--- src/rtl/pool_2x2_seq_if.sv ---
// pool_2x2_seq_if
// Bundles the sequencer's stream input, its pool-unit control output and its
// frame status toward the layer controller.
//   start, conv_vld, conv_in : frame arm pulse and raster conv stream (into seq)
//   in_vld, sel, conv        : issue to the 2x2 max-pool datapath (from seq)
//   pool_vld, pool_row       : pooled row complete this cycle, and its index
//   busy, frame_done         : frame status
//   err                      : sticky stray-input flag (only with POOL_SEQ_CHK_EN)
// Modports: slave = sequencer side, master = driver/consumer side.
interface pool_2x2_seq_if #(
  parameter int RW = 2
);
  logic          start;
  logic          conv_vld;
  logic [7:0]    conv_in;
  logic          in_vld;
  logic [2:0]    sel;
  logic [7:0]    conv;
  logic          pool_vld;
  logic [RW-1:0] pool_row;
  logic          busy;
  logic          frame_done;
`ifdef POOL_SEQ_CHK_EN
  logic          err;

  modport slave (
    input  start, conv_vld, conv_in,
    output in_vld, sel, conv, pool_vld, pool_row, busy, frame_done, err
  );
  modport master (
    output start, conv_vld, conv_in,
    input  in_vld, sel, conv, pool_vld, pool_row, busy, frame_done, err
  );
`else
  modport slave (
    input  start, conv_vld, conv_in,
    output in_vld, sel, conv, pool_vld, pool_row, busy, frame_done
  );
  modport master (
    output start, conv_vld, conv_in,
    input  in_vld, sel, conv, pool_vld, pool_row, busy, frame_done
  );
`endif
endinterface

--- src/rtl/pool_2x2_seq.sv ---
// pool_2x2_seq
// Control sequencer for a 3-slot 2x2 max-pool unit. Accepts a raster-ordered
// stream of signed 8-bit conv results, registers each one and issues it with
// the slot/op code that folds it into its 2x2 window. Flags the cycle in which
// a whole pooled row is valid at the pool output, and reports frame status.
// Ports:
//   i_clk : system clock
//   i_rst : synchronous active-high reset
//   bus   : pool_2x2_seq_if.slave (stream in, pool control out, status)
// Parameters: MAP_W (2, 4 or 6), MAP_H (even, >= 2).
// Optional build macro POOL_SEQ_CHK_EN adds the sticky err output.
//
// state  | meaning
// IDLE   | waiting for start; stream input ignored
// RUN    | accepting pixels on conv_vld, busy=1
// DONE   | last pixel accepted; one cycle before returning to IDLE
module pool_2x2_seq #(
  parameter int MAP_W = 6,
  parameter int MAP_H = 6
) (
  input logic          i_clk,
  input logic          i_rst,
  pool_2x2_seq_if.slave bus
);
  localparam int CW  = (MAP_W > 1) ? $clog2(MAP_W) : 1;
  localparam int RHW = (MAP_H > 1) ? $clog2(MAP_H) : 1;
  localparam int RW  = (MAP_H / 2 > 1) ? $clog2(MAP_H / 2) : 1;

  typedef enum logic [1:0] {S_IDLE, S_RUN, S_DONE} state_t;

  state_t         r_state, w_next;
  logic [CW-1:0]  r_col;
  logic [RHW-1:0] r_row;
  logic           r_in_vld, r_pool_vld, r_frame_done;
  logic [2:0]     r_sel;
  logic [7:0]     r_conv;
  logic [RW-1:0]  r_pool_row;

  logic           w_accept, w_last, w_col_last, w_row_last, w_upd;
  logic [2:0]     w_d, w_sel;

  assign w_col_last = (r_col == CW'(MAP_W - 1));
  assign w_row_last = (r_row == RHW'(MAP_H - 1));

  // Even code loads the slot on the window's first sample (even row, even
  // col); every other sample of the window is a max-update (odd code).
  assign w_upd = r_row[0] | r_col[0];
  assign w_d   = 3'(r_col >> 1);
  assign w_sel = (w_d << 1) | {2'b00, w_upd};

  always_ff @(posedge i_clk) begin
    if (i_rst) r_state <= S_IDLE;
    else       r_state <= w_next;
  end

  always_comb begin
    w_next   = r_state;
    w_accept = 1'b0;
    w_last   = 1'b0;
    case (r_state)
      S_IDLE: if (bus.start) w_next = S_RUN;
      S_RUN: begin
        w_accept = bus.conv_vld;
        w_last   = bus.conv_vld & w_col_last & w_row_last;
        if (w_last) w_next = S_DONE;
      end
      S_DONE:  w_next = S_IDLE;
      default: w_next = S_IDLE;
    endcase
  end

  always_ff @(posedge i_clk) begin
    if (i_rst) begin
      r_col        <= '0;
      r_row        <= '0;
      r_in_vld     <= 1'b0;
      r_sel        <= 3'd0;
      r_conv       <= 8'd0;
      r_pool_vld   <= 1'b0;
      r_pool_row   <= '0;
      r_frame_done <= 1'b0;
    end else begin
      r_in_vld     <= w_accept;
      // The pool unit's last slot is combinational on its input, so the whole
      // pooled row is final in the same cycle as the issue of the row's last pixel.
      r_pool_vld   <= w_accept & r_row[0] & w_col_last;
      r_frame_done <= w_last;
      if (w_accept) begin
        r_conv <= bus.conv_in;
        r_sel  <= w_sel;
        if (r_row[0] && w_col_last) r_pool_row <= RW'(r_row >> 1);
        if (w_col_last) begin
          r_col <= '0;
          r_row <= w_row_last ? '0 : r_row + RHW'(1);
        end else begin
          r_col <= r_col + CW'(1);
        end
      end else if (r_state == S_IDLE && bus.start) begin
        r_col <= '0;
        r_row <= '0;
      end
    end
  end

`ifdef POOL_SEQ_CHK_EN
  logic r_err;
  always_ff @(posedge i_clk) begin
    if (i_rst) r_err <= 1'b0;
    else if ((bus.conv_vld && r_state != S_RUN) || (bus.start && r_state == S_RUN))
      r_err <= 1'b1;
  end
  assign bus.err = r_err;
`endif

  assign bus.in_vld     = r_in_vld;
  assign bus.sel        = r_sel;
  assign bus.conv       = r_conv;
  assign bus.pool_vld   = r_pool_vld;
  assign bus.pool_row   = r_pool_row;
  assign bus.busy       = (r_state == S_RUN);
  assign bus.frame_done = r_frame_done;
endmodule
--- src/flat_wrapper.sv ---
// flat-port wrapper written by rule: the top's interface ports become plain ports
module pool_2x2_seq_flat 
#(
  parameter int MAP_W = 6,
  parameter int MAP_H = 6
)
  (i_clk, i_rst, bus_start, bus_conv_vld, bus_conv_in, bus_in_vld, bus_sel, bus_conv, bus_pool_vld, bus_pool_row, bus_busy, bus_frame_done);
  pool_2x2_seq_if bus_i ();
  input logic i_clk;
  input logic i_rst;
  input wire logic [$bits(bus_i.start)-1:0] bus_start;
  input wire logic [$bits(bus_i.conv_vld)-1:0] bus_conv_vld;
  input wire logic [$bits(bus_i.conv_in)-1:0] bus_conv_in;
  output wire logic [$bits(bus_i.in_vld)-1:0] bus_in_vld;
  output wire logic [$bits(bus_i.sel)-1:0] bus_sel;
  output wire logic [$bits(bus_i.conv)-1:0] bus_conv;
  output wire logic [$bits(bus_i.pool_vld)-1:0] bus_pool_vld;
  output wire logic [$bits(bus_i.pool_row)-1:0] bus_pool_row;
  output wire logic [$bits(bus_i.busy)-1:0] bus_busy;
  output wire logic [$bits(bus_i.frame_done)-1:0] bus_frame_done;
  assign bus_i.start = bus_start;
  assign bus_i.conv_vld = bus_conv_vld;
  assign bus_i.conv_in = bus_conv_in;
  assign bus_in_vld = bus_i.in_vld;
  assign bus_sel = bus_i.sel;
  assign bus_conv = bus_i.conv;
  assign bus_pool_vld = bus_i.pool_vld;
  assign bus_pool_row = bus_i.pool_row;
  assign bus_busy = bus_i.busy;
  assign bus_frame_done = bus_i.frame_done;
  pool_2x2_seq #(.MAP_W(MAP_W), .MAP_H(MAP_H)) u_core (.i_clk(i_clk), .i_rst(i_rst), .bus(bus_i));
endmodule
--- config.mk ---
export PLATFORM = ihp-sg13g2
export DESIGN_NAME = pool_2x2_seq_flat
export DESIGN_NICKNAME = d
export VERILOG_FILES = /design/src/rtl/pool_2x2_seq_if.sv /design/src/rtl/pool_2x2_seq.sv /design/src/flat_wrapper.sv
export SDC_FILE = /design/constraint.sdc
export NUM_CORES = 1
export LEC_CHECK = 0
export BUFFER_PORTS_ARGS = -buffer_cell sg13g2_buf_1
export CAP_MARGIN = 25
export CORE_AREA = 20 20 83 86
export DETAILED_ROUTE_END_ITERATION = 7
export DIE_AREA = 0 0 103 106
export PLACE_DENSITY = 0.84
export SKIP_LAST_GASP = 1
export SLEW_MARGIN = 0
export SYNTH_ARGS = -nofsm -noshare
export SYNTH_HDL_FRONTEND = slang
export SYNTH_SLANG_ARGS = --single-unit
--- constraint.sdc ---
create_clock -name i_clk -period 2.71 [get_ports i_clk]
set_input_delay 0.1355 -clock i_clk [delete_from_list [all_inputs] [get_ports i_clk]]
set_output_delay 0.1355 -clock i_clk [all_outputs]
set_load 0.01 [all_outputs]
--- ihp-sg13g2_excerpts/config.mk ---
# From ihp-sg13g2/config.mk (excerpt)
# The design's config.mk overrides what is set with ?=.
export DONT_USE_CELLS += \
sg13g2_lgcp_1 \
sg13g2_sighold \
sg13g2_slgcp_1 \
sg13g2_dfrbp_2
export IO_PLACER_V ?= Metal2
export IO_PLACER_H ?= Metal3
export MIN_ROUTING_LAYER    ?= Metal2
export MAX_ROUTING_LAYER    ?= Metal5
--- ihp-sg13g2_excerpts/tech.lef ---
# From ihp-sg13g2/lef/sg13g2_tech.lef (excerpt)
LAYER Metal1
  TYPE ROUTING ;
  DIRECTION HORIZONTAL ;
  PITCH 0.42 ;
  WIDTH 0.16 ;
END Metal1
LAYER Metal2
  TYPE ROUTING ;
  DIRECTION VERTICAL ;
  PITCH 0.48 ;
  WIDTH 0.20 ;
END Metal2
LAYER Metal3
  TYPE ROUTING ;
  DIRECTION HORIZONTAL ;
  PITCH 0.42 ;
  WIDTH 0.20 ;
END Metal3
LAYER Metal4
  TYPE ROUTING ;
  DIRECTION VERTICAL ;
  PITCH 0.48 ;
  WIDTH 0.20 ;
END Metal4
LAYER Metal5
  TYPE ROUTING ;
  DIRECTION HORIZONTAL ;
  PITCH 0.42 ;
  WIDTH 0.20 ;
END Metal5
# From ihp-sg13g2/lef/sg13g2_stdcell.lef (excerpt)
SITE CoreSite
  CLASS CORE ;
  SIZE 0.48 BY 3.78 ;
END CoreSite
--- ihp-sg13g2_excerpts/setRC.tcl ---
# From ihp-sg13g2/setRC.tcl (excerpt)
# Resistance in kohm and capacitance in pF, per um of wire. Final timing uses extracted values instead.
set_layer_rc -layer Metal2 -resistance 2.53519E-03 -capacitance 1.69121E-04
set_layer_rc -layer Metal3 -resistance 1.54329E-03 -capacitance 1.82832E-04
set_layer_rc -layer Metal4 -resistance 6.31424E-04 -capacitance 1.66454E-04
set_layer_rc -layer Metal5 -resistance 6.84051E-04 -capacitance 8.57431E-05
set_wire_rc -signal -resistance 2.07259E-03 -capacitance 1.73072E-04
set_wire_rc -clock -resistance 2.48603E-03 -capacitance 1.44812E-04
--- ihp-sg13g2_excerpts/cells.lib ---
/* Excerpt of the cell library that the flow read, with its values unchanged. Cells: for some kinds
   of gate, the type with the most total area after synthesis (run 1). It also covers part of the
   worst setup path after layout (run 1). Delay tables are given for some arcs of that path, cut to
   the rows and columns near its slews and loads. Where several tables fit an arc's edges, the
   slowest sets its delay; tables that set no delay on this path are left out. Everything else is
   left out. */
/* ihp-sg13g2/lib/sg13g2_stdcell_typ_1p20V_25C.lib */
library (sg13g2_stdcell_typ_1p20V_25C) {
  delay_model : table_lookup;
  capacitive_load_unit (1,pf);
  leakage_power_unit : "1pW";
  time_unit : "1ns";
  voltage_unit : "1V";
  nom_temperature : 25;
  nom_voltage : 1.2;
  operating_conditions (sg13g2_stdcell_typ_1p20V_25C) {
    process : 1;
    temperature : 25;
    voltage : 1.2;
  }
  lu_table_template (TIMING_DELAY_7x7ds1) {
    variable_1 : input_net_transition;
    variable_2 : total_output_net_capacitance;
  }
  cell (sg13g2_a21oi_1) {
    area : 9.072;
    cell_leakage_power : 114.477;
    pin (Y) {
      direction : "output";
      function : "!((A1*A2)+B1)";
    }
    pin (A1) {
      direction : "input";
      capacitance : 0.00301392;
      rise_capacitance : 0.00298592;
      fall_capacitance : 0.00304192;
    }
    pin (A2) {
      direction : "input";
      capacitance : 0.00304949;
      rise_capacitance : 0.00309582;
      fall_capacitance : 0.00300316;
    }
    pin (B1) {
      direction : "input";
      capacitance : 0.00287829;
      rise_capacitance : 0.0029488;
      fall_capacitance : 0.00280779;
    }
  }
  cell (sg13g2_buf_1) {
    area : 7.2576;
    pin (X) {
      direction : "output";
      function : "A";
      timing () {
        related_pin : "A";
        timing_sense : positive_unate;
        timing_type : combinational;
        cell_fall (TIMING_DELAY_7x7ds1) {
          index_1 ("0.174, 0.3294, 0.6408");
          index_2 ("0.001, 0.0234");
          values ( \
            "0.105421, 0.163464", \
            "0.132725, 0.194589", \
            "0.16867, 0.237272" \
          );
        }
      }
    }
    pin (A) {
      direction : "input";
      capacitance : 0.00226339;
      rise_capacitance : 0.00229273;
      fall_capacitance : 0.00223405;
    }
  }
  cell (sg13g2_dfrbpq_1) {
    area : 48.9888;
    cell_leakage_power : 510.516;
    pin (Q) {
      direction : "output";
      function : "IQ";
      timing () {
        related_pin : "CLK";
        timing_sense : non_unate;
        timing_type : rising_edge;
        cell_rise (TIMING_DELAY_7x7ds1) {
          index_1 ("0.0186, 0.0966, 0.174");
          index_2 ("0.001, 0.0234, 0.039");
          values ( \
            "0.156312, 0.221556, 0.264872", \
            "0.193883, 0.259702, 0.303134", \
            "0.219552, 0.28525, 0.328671" \
          );
        }
      }
    }
    pin (CLK) {
      direction : "input";
      capacitance : 0.00276968;
      rise_capacitance : 0.00296935;
      fall_capacitance : 0.00253673;
    }
    pin (D) {
      direction : "input";
      capacitance : 0.00141962;
      rise_capacitance : 0.00140953;
      fall_capacitance : 0.00142972;
    }
    pin (RESET_B) {
      direction : "input";
      capacitance : 0.00508666;
      rise_capacitance : 0.00509659;
      fall_capacitance : 0.00507838;
    }
    ff (IQ,IQN) {
      clear : "RESET_B'";
      clocked_on : "CLK";
      next_state : "D";
    }
  }
  cell (sg13g2_nand2_1) {
    area : 7.2576;
    cell_leakage_power : 81.2456;
    pin (Y) {
      direction : "output";
      function : "!(A*B)";
    }
    pin (A) {
      direction : "input";
      capacitance : 0.00288593;
      rise_capacitance : 0.00292764;
      fall_capacitance : 0.00284422;
    }
    pin (B) {
      direction : "input";
      capacitance : 0.00297812;
      rise_capacitance : 0.00309603;
      fall_capacitance : 0.0028602;
    }
  }
  cell (sg13g2_nand4_1) {
    area : 10.8864;
    pin (Y) {
      direction : "output";
      function : "!(A*B*C*D)";
      timing () {
        related_pin : "C";
        timing_sense : negative_unate;
        timing_type : combinational;
        cell_fall (TIMING_DELAY_7x7ds1) {
          index_1 ("0.0186, 0.0966, 0.174");
          index_2 ("0.001, 0.0234");
          values ( \
            "0.0791897, 0.257114", \
            "0.10484, 0.287102", \
            "0.122763, 0.31317" \
          );
        }
      }
    }
    pin (A) {
      direction : "input";
      capacitance : 0.00287103;
      rise_capacitance : 0.00290247;
      fall_capacitance : 0.00283958;
    }
    pin (B) {
      direction : "input";
      capacitance : 0.00301034;
      rise_capacitance : 0.00310698;
      fall_capacitance : 0.00291369;
    }
    pin (C) {
      direction : "input";
      capacitance : 0.00302907;
      rise_capacitance : 0.00313842;
      fall_capacitance : 0.00291972;
    }
    pin (D) {
      direction : "input";
      capacitance : 0.00299934;
      rise_capacitance : 0.00312127;
      fall_capacitance : 0.00287742;
    }
  }
  cell (sg13g2_nor2b_2) {
    area : 12.7008;
    pin (Y) {
      direction : "output";
      function : "!(A+!B_N)";
      timing () {
        related_pin : "B_N";
        timing_sense : positive_unate;
        timing_type : combinational;
        cell_rise (TIMING_DELAY_7x7ds1) {
          index_1 ("0.0186, 0.0966");
          index_2 ("0.001, 0.0468");
          values ( \
            "0.0785573, 0.213982", \
            "0.116584, 0.252127" \
          );
        }
      }
    }
    pin (A) {
      direction : "input";
      capacitance : 0.00567165;
      rise_capacitance : 0.00582798;
      fall_capacitance : 0.00551533;
    }
    pin (B_N) {
      direction : "input";
      capacitance : 0.00268047;
      rise_capacitance : 0.00272502;
      fall_capacitance : 0.00263592;
    }
  }
  cell (sg13g2_o21ai_1) {
    area : 9.072;
    pin (Y) {
      direction : "output";
      function : "!((A1+A2)*B1)";
      timing () {
        related_pin : "B1";
        timing_sense : negative_unate;
        timing_type : combinational;
        when : "(!A1 * A2)";
        cell_rise (TIMING_DELAY_7x7ds1) {
          index_1 ("0.0186, 0.0966");
          index_2 ("0.001, 0.0234");
          values ( \
            "0.0262113, 0.103863", \
            "0.049992, 0.147256" \
          );
        }
      }
    }
    pin (A1) {
      direction : "input";
      capacitance : 0.00337155;
      rise_capacitance : 0.00346418;
      fall_capacitance : 0.00327892;
    }
    pin (A2) {
      direction : "input";
      capacitance : 0.0033406;
      rise_capacitance : 0.00352754;
      fall_capacitance : 0.00315366;
    }
    pin (B1) {
      direction : "input";
      capacitance : 0.00320963;
      rise_capacitance : 0.00329962;
      fall_capacitance : 0.00311964;
    }
  }
  cell (sg13g2_or4_1) {
    area : 14.5152;
    pin (X) {
      direction : "output";
      function : "(A+B+C+D)";
      timing () {
        related_pin : "C";
        timing_sense : positive_unate;
        timing_type : combinational;
        cell_fall (TIMING_DELAY_7x7ds1) {
          index_1 ("0.0186, 0.0966");
          index_2 ("0.001, 0.0234");
          values ( \
            "0.166238, 0.252877", \
            "0.191865, 0.279143" \
          );
        }
      }
    }
    pin (A) {
      direction : "input";
      capacitance : 0.00258785;
      rise_capacitance : 0.00260102;
      fall_capacitance : 0.00257468;
    }
    pin (B) {
      direction : "input";
      capacitance : 0.00249715;
      rise_capacitance : 0.00253225;
      fall_capacitance : 0.00246206;
    }
    pin (C) {
      direction : "input";
      capacitance : 0.00246439;
      rise_capacitance : 0.00251537;
      fall_capacitance : 0.00241342;
    }
    pin (D) {
      direction : "input";
      capacitance : 0.00238229;
      rise_capacitance : 0.00248657;
      fall_capacitance : 0.00227801;
    }
  }
}
# Word level (Yosys, flattened, before mapping)
# Index checks and enable logic that the tools add are counted.
# Widths: inputs -> output; s select.
[word_totals]
reg_bits = 24
elab_cells = 42
mem_bits_ro = 0
latch_bits = 0
mem_bits_rw = 0
memories = 0
[op_classes]
div_mod_pow = 0
n_eq_ne = 6
shifts = 0
bitwise_logic = 7
reduce_logical = 8
add_sub_neg = 2
mul = 0
n_lt_le_gt_ge = 0
muxes = 10
[op_table]
columns = ["operator", "n"]
rows = [
  ["$mux 3", 6],
  ["$add 3x1->3 const B", 2],
  ["$eq 3x3->1 const B", 2],
  ["$reduce_and 2->1", 3],
  ["$and 1x1->1", 4],
  ["$mux 2", 2],
  ["$ne 2x2->1 const B", 2],
  ["$pmux 2 s2", 1],
  ["$or 3x1->3", 1],
  ["$eq 2x1->1 const B", 1],
  ["$logic_and 1x1->1", 2],
  ["$logic_not 2->1", 1],
  ["$ne 2x1->1 const B", 1],
  ["$reduce_bool 2->1", 1],
  ["$reduce_or 2->1", 1],
  ["$mux 1", 1],
  ["$not 1->1", 1],
  ["$or 1x1->1", 1],
]

# Depth between registers and ports, before layout
# Gate-level depths: netlist (run 1).
[logic_depth]
word_depth = 5
mapped_depth = 5
ltp_nobuf = 4

# Least setup slack after synthesis (run 1)
# Ideal clock, no wire load.
[synth_timing]
kind = "register to register"
startpoint = "reg u_core.r_state[0]"
endpoint = "reg u_core.r_row[1]"
required_time_ns = 2.583
synth_period_minus_slack_ns = 0.915
path_buffers = 1
path_stages_with_launch = 6
arrival_time_ns = 0.787
setup_ns = 0.127
path_slack_ns = 1.795
cell_sequence = "dfrbpq_1 > nor2b_2 > nand4_1 > buf_4 > or4_1 > o21ai_1"
[synth_between]
elab_chain_len = 4
[synth_rtl]
columns = ["element", "line", "rtl"]
rows = [
  ["from (decl)", "pool_2x2_seq.sv:31", "state_t r_state, w_next;"],
  ["from (signal assigned)", "pool_2x2_seq.sv:53", "else r_state <= w_next;"],
  ["$eq 2x1->1 (*)", "--", ""],
  ["via bus_busy", "flat_wrapper.sv:19", "output wire logic [$bits(bus_i.busy)-1:0] bus_busy;"],
  ["$mux 1 (*)", "pool_2x2_seq.sv:60", "case (r_state)"],
  ["$ne 2x2->1 (no source line) or $reduce_bool 2->1 (tied branches)", "--", ""],
  ["$reduce_and 2->1 (no source line)", "--", ""],
  ["to (signal assigned)", "pool_2x2_seq.sv:94", "r_row <= w_row_last ? '0 : r_row + RHW'(1);"],
  ["to (decl)", "pool_2x2_seq.sv:33", "logic [RHW-1:0] r_row;"],
]
# Mark *: on every way through the listed nets, which the timed path passes. The rest lies on a longest branch.
# A chain may end at the register's enable or synchronous reset.

# Worst setup path after layout (run 1)
[layout_timing]
startpoint = "reg u_core.r_col[0]"
endpoint = "reg u_core.r_row[1]"
[layout_between]
elab_chain_len = 3
[layout_rtl]
columns = ["element", "line", "rtl"]
rows = [
  ["from (decl)", "pool_2x2_seq.sv:32", "logic [CW-1:0] r_col;"],
  ["from (signal assigned)", "pool_2x2_seq.sv:96", "r_col <= r_col + CW'(1);"],
  ["$eq 3x3->1", "pool_2x2_seq.sv:42", "assign w_col_last = (r_col == CW'(MAP_W - 1));"],
  ["$ne 2x2->1 (no source line)", "--", ""],
  ["$reduce_and 2->1 (no source line)", "--", ""],
]
# Every way passes these cells.

# Use of the excerpt's cells after synthesis (run 1)
[synth_cells_by_type]
columns = ["lib_cell", "n", "area_um2"]
rows = [
  ["dfrbpq_1", 24, 1175.7],
  ["nand2_1", 22, 159.7],
  ["a21oi_1", 14, 127.0],
  ["o21ai_1", 6, 54.4],
  ["buf_1", 4, 29.0],
  ["nor2b_2", 2, 25.4],
  ["nand4_1", 2, 21.8],
  ["or4_1", 1, 14.5],
  ["other types (15)", 37, 341.1],
  ["total", 112, 1948.6],
]

# Cell delays on the worst setup path of the routed design (run 1)
# Extracted parasitics: loads include the wires, and delays are computed at the effective capacitance, not at the whole load.
[layout_launch]
kind = "register to register"
launch_clock_arrival_ns = 0.1995
[layout_arcs]
columns = ["lib_cell", "arc", "edges", "input_wire_delay_ns", "in_slew_ns", "output_load_pF", "arc_delay_ns"]
rows = [
  ["dfrbpq_1", "CLK -> Q", "rise -> rise", 0.0000, 0.0697, 0.0195, 0.2350],
  ["nor2b_2", "B_N -> Y", "rise -> rise", 0.0002, 0.0867, 0.0192, 0.1654],
  ["nand4_1", "C -> Y", "rise -> fall", 0.0002, 0.0987, 0.0164, 0.2303],
  ["buf_1", "A -> X", "fall -> fall", 0.0003, 0.2118, 0.0226, 0.1686],
  ["or4_1", "C -> X", "fall -> fall", 0.0003, 0.0805, 0.0047, 0.2009],
  ["o21ai_1", "B1 -> Y", "fall -> rise", 0.0000, 0.0464, 0.0024, 0.0398],
]
[layout_capture]
arrival_time_ns = 1.2405
required_time_ns = 2.7891
path_slack_ns = 1.5486

==> results of run 1 <==
==> stage by stage <==
step | setup WS, ns | power [uW]
4_1_cts | 1.56 | 633
3_5_place_dp | 1.58 | 534
5_1_grt | 1.44 | 651
3_3_place_gp | 1.65 | 532
6_report | 1.55 | 630
2_1_floorplan | 1.80 | 520
==> kinds of logic (layout without fill, tap and decap cells) <==
logic type             Yosys count  after routing  synth area share
other                            1             24           0.00372
AO/OA/AOI/OAI                   23             23             0.112
buffers and inverters            7             42            0.0298
AND/OR/NAND/NOR                 57             57             0.251
flip-flops                      24             24             0.603
==> sequential cells by signal (all words and copies together) (netlist names) <==
signal                 flops
u_core.bus.sel             3
u_core.bus.pool_row        2
u_core.r_state             2
u_core.r_col               3
u_core.bus.frame_done      1
u_core.bus.in_vld          1
u_core.bus.conv            8
u_core.r_row               3
u_core.bus.pool_vld        1
==> placed cells by master, fill, tap and decap left out, types with 3 or more instances in the layout <==
| cell | synthesis | final |
|---|---|---|
| nand3b_1 | 3 | 3 |
| nor3_1 | 4 | 4 |
| dfrbpq_1 | 24 | 24 |
| nand3_1 | 4 | 4 |
| a21oi_1 | 14 | 14 |
| nand2_1 | 22 | 22 |
| buf_1 | 4 | 36 |
| nand2b_1 | 5 | 5 |
| buf_2 | 1 | 5 |
| tiehi | 1 | 24 |
| nor2_1 | 9 | 9 |
| o21ai_1 | 6 | 6 |
==> routing by layer <==
metal   track usage  up-vias
Metal2        0.140      376
Metal3       0.0635       28
Metal5            0        -
Metal4            0        0
Metal1            -      488
==> area by class of cell <==
type                       instances  share of cell area
clock buffer                       5              0.0191
inverter                           1             0.00230
multi-input combinational         80               0.299
sequential                        24               0.496
tie                               24              0.0735
timing repair buffer              36               0.110
==> power groups by stage <==
stage / Clock [uW] / Sequential [uW] / Combinational (uW)
after floorplan: 0 / 497 / 22.1
after global placement: 0 / 496 / 35.7
after detailed placement: 0 / 497 / 37.1
after CTS: 108 / 487 / 37.2
after global routing: 122 / 486 / 42.7
final: 105 / 488 / 37.7
==> worst max-delay path by stage <==
stage                                    end  depth (start not counted)              start
after floorplan              u_core.r_row[1]                          5  u_core.r_state[0]
after global placement       u_core.r_row[1]                          6       bus_conv_vld
after detailed placement     u_core.r_row[1]                          5    u_core.r_col[0]
after CTS                    u_core.r_row[1]                          5    u_core.r_col[0]
after global routing      u_core.bus.conv[7]                          6  u_core.r_state[0]
final                        u_core.r_row[1]                          5    u_core.r_col[0]
==> critical path: cells and delay by family (launching register included) <==
family          cells  cell delay (ns)
buf+inv             1             0.17
simple gates        3             0.60
compound gates      1             0.04
flops               1             0.24
==> impl_metrics.tcl, run 1 <==
set metrics [dict create \
    status "finished, final reports clean" \
    hold_path.class "in2reg" \
    cp_slowest_cell "dfrbpq_1" \
    path_clk_slew_ns 0.07 \
    dpl_cell_area_mm2 0.00232 \
    ys_seq_area_frac 0.603 \
    sw_frac_of_total 0.150 \
    worstPathCellList "nor2b_2 > nand4_1 > buf_1 > or4_1 > o21ai_1" \
    ant_nets 0 \
    required_ns 2.79 \
    post-cts-setup-buffers 0 \
    powerDensity_mw_per_mm2 266 \
    internal_power_uw 536 \
    layout.nets 184 \
    cp.arrival_ns 1.24 \
    io_buffers 28 \
    start_util 0.516 \
    cts_tree "built" \
    tightest_slew_ns 0.212 \
    cpPeakStageDelay_ns 0.24 \
    gp_congestion 0.503 \
    num_vias 892 \
    r2r_end "u_core.r_row[1]" \
    tns_ns 0 \
    clk_path_buf_depth 2 \
    chipHeight_um 106 \
    pwr-share-comb 0.060 \
    rr_startpoint "u_core.r_col[0]" \
    cts_num_sinks 24 \
    clkPwrFrac 0.167 \
    grt_max_degree 9 \
    slew_headroom 0.916 \
    vdd_drop_max_mv 2.54 \
    drt_iter0_markers 73 \
    p_switching_uw 94.8 \
    metal4_length_um 112 \
    synth_top_cells_by_area "dfrbpq_1 60%, nand2_1 8.2%, a21oi_1 6.5%" \
    synth.top_cells.by_count "24 x dfrbpq_1, 22 x nand2_1, 14 x a21oi_1" \
    ioPinCount 29 \
    die_area_mm2 0.0109 \
    finalCritPeriodShare 0.429 \
    insertion_delay_ns 0.20 \
    slew_viol_final 0 \
    holdWs_ns 0.0986 \
    h-tree-depth 2 \
    synth_seq_cells 24 \
    cts-buffers-inserted 5 \
    hold_viol 0 \
    max_freq_mhz 861 \
    critPathKind "reg2reg" \
    n_tap_cell 0 \
    antenna_found_initial 0 \
    seq_area_mm2 0.00118 \
    rrSetupSlack_ns 1.55 \
    drive_above_1_share 0.0412 \
    multi_input_area_um2 708 \
    cts_resized 0 \
    synth_most_common_cell "dfrbpq_1" \
    wire_per_inst_um 20.5 \
    synth_cell_types 23 \
    drv_cap 0 \
    pwr-share-seq 0.773 \
    yosys_warnings 1 \
    p_leak_uw 0.0956 \
    hp-start "bus_conv_in[6]" \
    grt_pass1_vias 884 \
    groute.usage.overall 0.0479 \
    core_area_mm2 0.00377 \
    highest_layer "Metal4" \
    cp-end-kind "flip-flop" \
    rsz0062_at_grt "false" \
    dpl.hpwl_um 2840 \
    synth.top_cell.area_share 0.603 \
    num_rows 16 \
    timing.final.crit_period_ns 1.16 \
    wl_um 3480 \
    gr-total-overflow 0 \
    grt_pass1_wl_um 5590 \
    fill_cells 199 \
    die_w_um 103 \
    design_area_mm2 0.00237 \
    clock_skew_ns 0.00831 \
    antenna-diode-count 0 \
    critPathMaxFanout 6 \
    drv_fanout 0 \
    syn-cell-area_mm2 0.00195 \
    wl_metal2_um 2060 \
    via_per_inst 5.25 \
    ys.flop_type "dfrbpq_1" \
    avgSynthCellArea_um2 17.4 \
    hold_path_depth 3 \
    metal3_wirelength_um 1310 \
    critPathLaunchType "flip-flop" \
    placed_cells 165 \
    utilization 0.628 \
    postCtsHoldBufs 0 \
    root_buffer "buf_2" \
    synth_top_cell_by_area "dfrbpq_1" \
    drc 0 \
    syn_to_final_growth_pct 21.6 \
    holdPathEnd "u_core.bus.conv[6]" \
    reg2reg_depth 5 \
    final-instance-count-excl-fill 170 \
    synthCells 112 \
    setup_violations 0 \
    drt_pass1_iterations 4 \
]
Power figures use the tool's default switching activity.
==> run 2: changes to the inputs <==
==> constraint.sdc (replaced) <==
create_clock -name i_clk -period 1.1 [get_ports i_clk]
set_input_delay 0.055 -clock i_clk [delete_from_list [all_inputs] [get_ports i_clk]]
set_output_delay 0.055 -clock i_clk [all_outputs]
set_load 0.01 [all_outputs]
==> run 2 against run 1 <==
- power is 150% higher
- flip-flop and latch count unchanged
- die area is the same
- global-route usage about the same
- fmax increased by 10%
- clock skew rose by 0.0076 ns
- final cell count stayed put
- hold slack worse by 0.083 ns
- count of clock-buffer cells in the layout stayed put
==> impl_metrics.tcl, run 2 (same netlist as run 1, synthesis figures left out) <==
set metrics [dict create \
    hold_path.class "in2reg" \
    dpl.hpwl_um 2960 \
    path_clk_slew_ns 0.08 \
    wl_um 3650 \
    antenna-diode-count 0 \
    slew_viol_final 0 \
    root_buffer "buf_2" \
    critPathLaunchType "flip-flop" \
    layout.nets 184 \
    drt_pass1_iterations 4 \
    slew_headroom 0.931 \
    cp.arrival_ns 1.10 \
    critPathKind "reg2reg" \
    n_tap_cell 0 \
    worstPathCellList "nor2b_2 > nand4_1 > buf_2 > nor3_1" \
    clkPwrFrac 0.171 \
    cts-buffers-inserted 5 \
    antenna_found_initial 0 \
    cts_tree "built" \
    final_cell_mix "33 x buf_1, 24 x dfrbpq_1, 24 x tiehi" \
    finalCritPeriodShare 0.956 \
    cp-end-kind "flip-flop" \
    drc 0 \
    vdd_drop_max_mv 3.25 \
    p_leak_uw 0.0939 \
    via_per_inst 5.43 \
    post-cts-setup-buffers 0 \
    drt_iter0_markers 108 \
    drive_above_1_share 0.0647 \
    clock_skew_ns 0.0159 \
    cp_slowest_cell "dfrbpq_1" \
    ioPinCount 29 \
    insertion_delay_ns 0.20 \
    pwr-share-comb 0.061 \
    cp.buffers_inverters 1 \
    start_util 0.516 \
    groute.usage.overall 0.0484 \
    timing.final.crit_period_ns 1.05 \
    h-tree-depth 2 \
    die_area_mm2 0.0109 \
    drv_fanout 0 \
    status "finished, final reports clean" \
    hold_viol 0 \
    largest_reg_flops 8 \
    grt_pass1_wl_um 5690 \
    internal_power_uw 1320 \
    io_buffers 28 \
    final-instance-count-excl-fill 170 \
    core_area_mm2 0.00377 \
    ant_nets 0 \
    required_ns 1.15 \
    cts_num_sinks 24 \
    placed_cells 165 \
    grt_max_degree 9 \
    clk_path_buf_depth 2 \
    tightest_slew_ns 0.172 \
    setup_violations 0 \
    drv_cap 0 \
    gp_congestion 0.493 \
    grt_pass1_vias 909 \
    chipHeight_um 106 \
    gr-total-overflow 0 \
    final_common_cell "buf_1" \
    syn_to_final_growth_pct 22.0 \
    max_freq_mhz 951 \
    tns_ns 0 \
    critPathMaxFanout 7 \
    p_switching_uw 243 \
    cpPeakStageDelay_ns 0.24 \
    rsz0062_at_grt "false" \
    crit_family "simple AND/OR/NAND/NOR gates" \
    pwr-share-seq 0.768 \
    die_w_um 103 \
    num_vias 923 \
    powerDensity_mw_per_mm2 657 \
    num_rows 16 \
    sw_frac_of_total 0.155 \
    wire_per_inst_um 21.5 \
]
[run 2: cell count changes in the layout (fill, tap and decap cells not counted)]
cell,delta
and2_1,-1
and2_2,+1
buf_1,-3
buf_2,+3
[run 2: what timing repair did]
action                                  in CTS  in global routing
endpoints found under the setup margin       0                  3
hold buffers                                 0                  0
hold endpoints to repair                     0                  0
resized for setup                            0                  2
[run 2: final cells by class]
cell class	count	area, um2
clock buffers	5	45.4
repair buffers	36	267
fillers	207	1400
inverters	1	5.44
multi-input cells	80	709
tie cells	24	174
flip-flops and latches	24	1180
[run 2: final timing paths]
| check | startpoint | to | slack (ns) | cells after the start |
|---|---|---|---|---|
| setup / recovery | u_core.r_col[0] | u_core.bus.frame_done | 0.05 | 4 |
| hold / removal | bus_conv_in[5] | u_core.bus.conv[5] | 0.02 | 3 |
| setup reg to reg | u_core.r_col[0] | u_core.bus.frame_done | 0.05 | 4 |
| hold reg to reg | u_core.bus.pool_row[0] | u_core.bus.pool_row[0] | 0.30 | 2 |
[run 2: per-stage QoR]
| stage | area (um2) | util | setup slack [ns] | power (uW) | hold WS [ns] |
|---|---|---|---|---|---|
| global route | 2380 | 0.630 | 0.00229 | 1610 | 0.00671 |
| detailed placement | 2330 | 0.617 | 0.122 | 1320 | 0.228 |
| global placement | 2330 | 0.617 | 0.184 | 1310 | 0.222 |
| CTS | 2370 | 0.629 | 0.0605 | 1560 | 0.0118 |
| floorplan | 2120 | - | 0.185 | 1280 | 0.161 |
| finish | 2380 | 0.630 | 0.0487 | 1560 | 0.0154 |
[run 2: worst register-to-register path: stages, from the launching register on]
cell and delay (ns):
dfrbpq_1 0.24, nor2b_2 0.17, nand4_1 0.20, buf_2 0.16, nor3_1 0.13
[run 2: power groups by stage]
stage | Clock [uW] | Combinational (uW) | Sequential [uW]
2_1_floorplan | 0 | 54.5 | 1230
3_3_place_gp | 0 | 89.3 | 1220
3_5_place_dp | 0 | 92.6 | 1220
4_1_cts | 272 | 92.7 | 1200
5_1_grt | 304 | 107 | 1200
6_report | 267 | 94.8 | 1200
[run 2: routing by layer]
layer	vias up	routed length, um	global-route usage
Metal5	-	21	0
Metal4	2	117	0
Metal3	32	1390	0.0639
Metal2	399	2120	0.142
Metal1	490	-	-
==> run 3: changes to the inputs <==
--- a/config.mk
+++ b/config.mk
@@ -10,6 +10,7 @@
 export CORE_AREA = 20 20 83 86
 export DETAILED_ROUTE_END_ITERATION = 7
 export DIE_AREA = 0 0 103 106
+export GPL_TIMING_DRIVEN = 0
 export PLACE_DENSITY = 0.84
 export SKIP_LAST_GASP = 1
 export SLEW_MARGIN = 0
==> run 3 against run 2 <==
- wire length shrank 0.22%
- core utilization rose by 2.6 points
- via count stayed put
- count of clock-buffer cells in the layout unchanged
- worst setup slack hardly changed
- hold slack better by 0.0051 ns
- sequential power hardly changed
- highest routed layer is now Metal4
==> impl_metrics.tcl, run 3 (same netlist as run 1, synthesis figures left out) <==
set metrics [dict create \
    status "finished, final reports clean" \
    die_w_um 103 \
    ant_nets 0 \
    tightest_slew_ns 0.177 \
    holdWs_ns 0.0205 \
    slew_headroom 0.930 \
    dpl.hpwl_um 2830 \
    grt_max_degree 9 \
    insertion_delay_ns 0.19 \
    chipHeight_um 106 \
    num_rows 16 \
    max_freq_mhz 952 \
    n_tap_cell 0 \
    powerDensity_mw_per_mm2 632 \
    dpl_cell_area_mm2 0.00236 \
    drv_fanout 0 \
    layout.nets 194 \
    critPathLaunchType "flip-flop" \
    cts_num_sinks 24 \
    cp-end-kind "flip-flop" \
    reg2reg_depth 6 \
    vdd_drop_max_mv 5.53 \
    critPathMaxFanout 8 \
    die_area_mm2 0.0109 \
    critPathKind "reg2reg" \
    start_util 0.516 \
    clock_skew_ns 0.00576 \
    drive_above_1_share 0.0944 \
    clk_path_buf_depth 2 \
    wl_um 3640 \
    h-tree-depth 2 \
    groute.usage.overall 0.0481 \
    fill_cells 199 \
    setup_violations 0 \
    p_leak_uw 0.0897 \
    grt_pass1_wl_um 5650 \
    final_cell_mix "41 x buf_1, 24 x tiehi, 22 x nand2_1" \
    gp_congestion 0.506 \
    cts-buffers-inserted 5 \
    antenna_found_initial 0 \
    required_ns 1.17 \
    via_per_inst 5.13 \
    syn_to_final_growth_pct 27.0 \
    slew_viol_final 0 \
    tns_ns 0 \
    design_area_mm2 0.00247 \
    path_clk_slew_ns 0.07 \
    root_buffer "buf_2" \
    drt_iter0_markers 63 \
    core_area_mm2 0.00377 \
    cts_tree "built" \
    num_vias 923 \
    hold_viol 0 \
    largest_reg_flops 8 \
    postCtsHoldBufs 0 \
    drt_pass1_iterations 4 \
    grt_use_metal3 0.0711 \
    finalCritPeriodShare 0.955 \
    final-instance-count-excl-fill 180 \
    grtUsagemetal4 0 \
    hold_path_depth 3 \
    antenna-diode-count 0 \
    grt_pass1_vias 944 \
    final_common_cell "buf_1" \
    drv_cap 0 \
    hold_path.class "in2reg" \
    io_buffers 28 \
    placed_cells 168 \
    busiest_layer "Metal2" \
    ioPinCount 29 \
    timing.final.crit_period_ns 1.05 \
    cp.arrival_ns 1.12 \
    drc 0 \
    use_metal2 0.130 \
    wire_per_inst_um 20.2 \
    gr-total-overflow 0 \
]
## run 3: final cells by class
cell class | instances | area [um2] | share of cell area
Clock buffer | 5 | 45.4 | 0.0183
Sequential cell | 24 | 1180 | 0.477
Multi-Input combinational cell | 80 | 720 | 0.291
Buffer | 6 | 52.6 | 0.0213
Tie cell | 24 | 174 | 0.0704
Inverter | 1 | 5.44 | 0.00220
Timing Repair Buffer | 40 | 296 | 0.120
## run 3: worst paths after layout
| path | from | endpoint | slack [ns] |
|---|---|---|---|
| setup reg to reg | u_core.r_col[0] | u_core.r_row[1] | 0.05 |
| setup / recovery | u_core.r_col[0] | u_core.r_row[1] | 0.05 |
| hold reg to reg | u_core.bus.conv[5] | u_core.bus.conv[5] | 0.30 |
| hold / removal | bus_conv_in[7] | u_core.bus.conv[7] | 0.02 |
## run 3: stage by stage
stage | setup slack, ns | power [uW] | utilization
4_1_cts | 0.0192 | 1570 | 0.641
5_1_grt | -0.00643 | 1610 | 0.656
2_1_floorplan | 0.185 | 1280 | -
6_report | 0.0490 | 1560 | 0.656
3_3_place_gp | 0.125 | 1310 | 0.614
3_5_place_dp | -0.0158 | 1320 | 0.624
## run 3: metal layers
metal / wire length (um) / part of all wire
Metal5: 0 / 0
Metal4: 64 / 0.018
Metal3: 1440 / 0.39
Metal2: 2140 / 0.59
## run 3: critical path, cell delays in order (launching register included)
cell	delay, ns
dfrbpq_2	0.22
nor2b_2	0.12
nand4_1	0.13
buf_4	0.11
buf_2	0.11
or4_1	0.20
o21ai_1	0.04
## run 3: repair_timing
action	4_1_cts	5_1_grt
endpoints found under the hold margin	0	0
resized for setup	2	6
setup buffers	2	5
endpoints found under the setup margin	7	10
pin swaps	0	1
## run 3: power by group
| part | internal, uW | switching [uW] |
|---|---|---|
| logic | 40.9 | 63.5 |
| clock network | 91.1 | 167 |
| registers | 1200 | 5.95 |
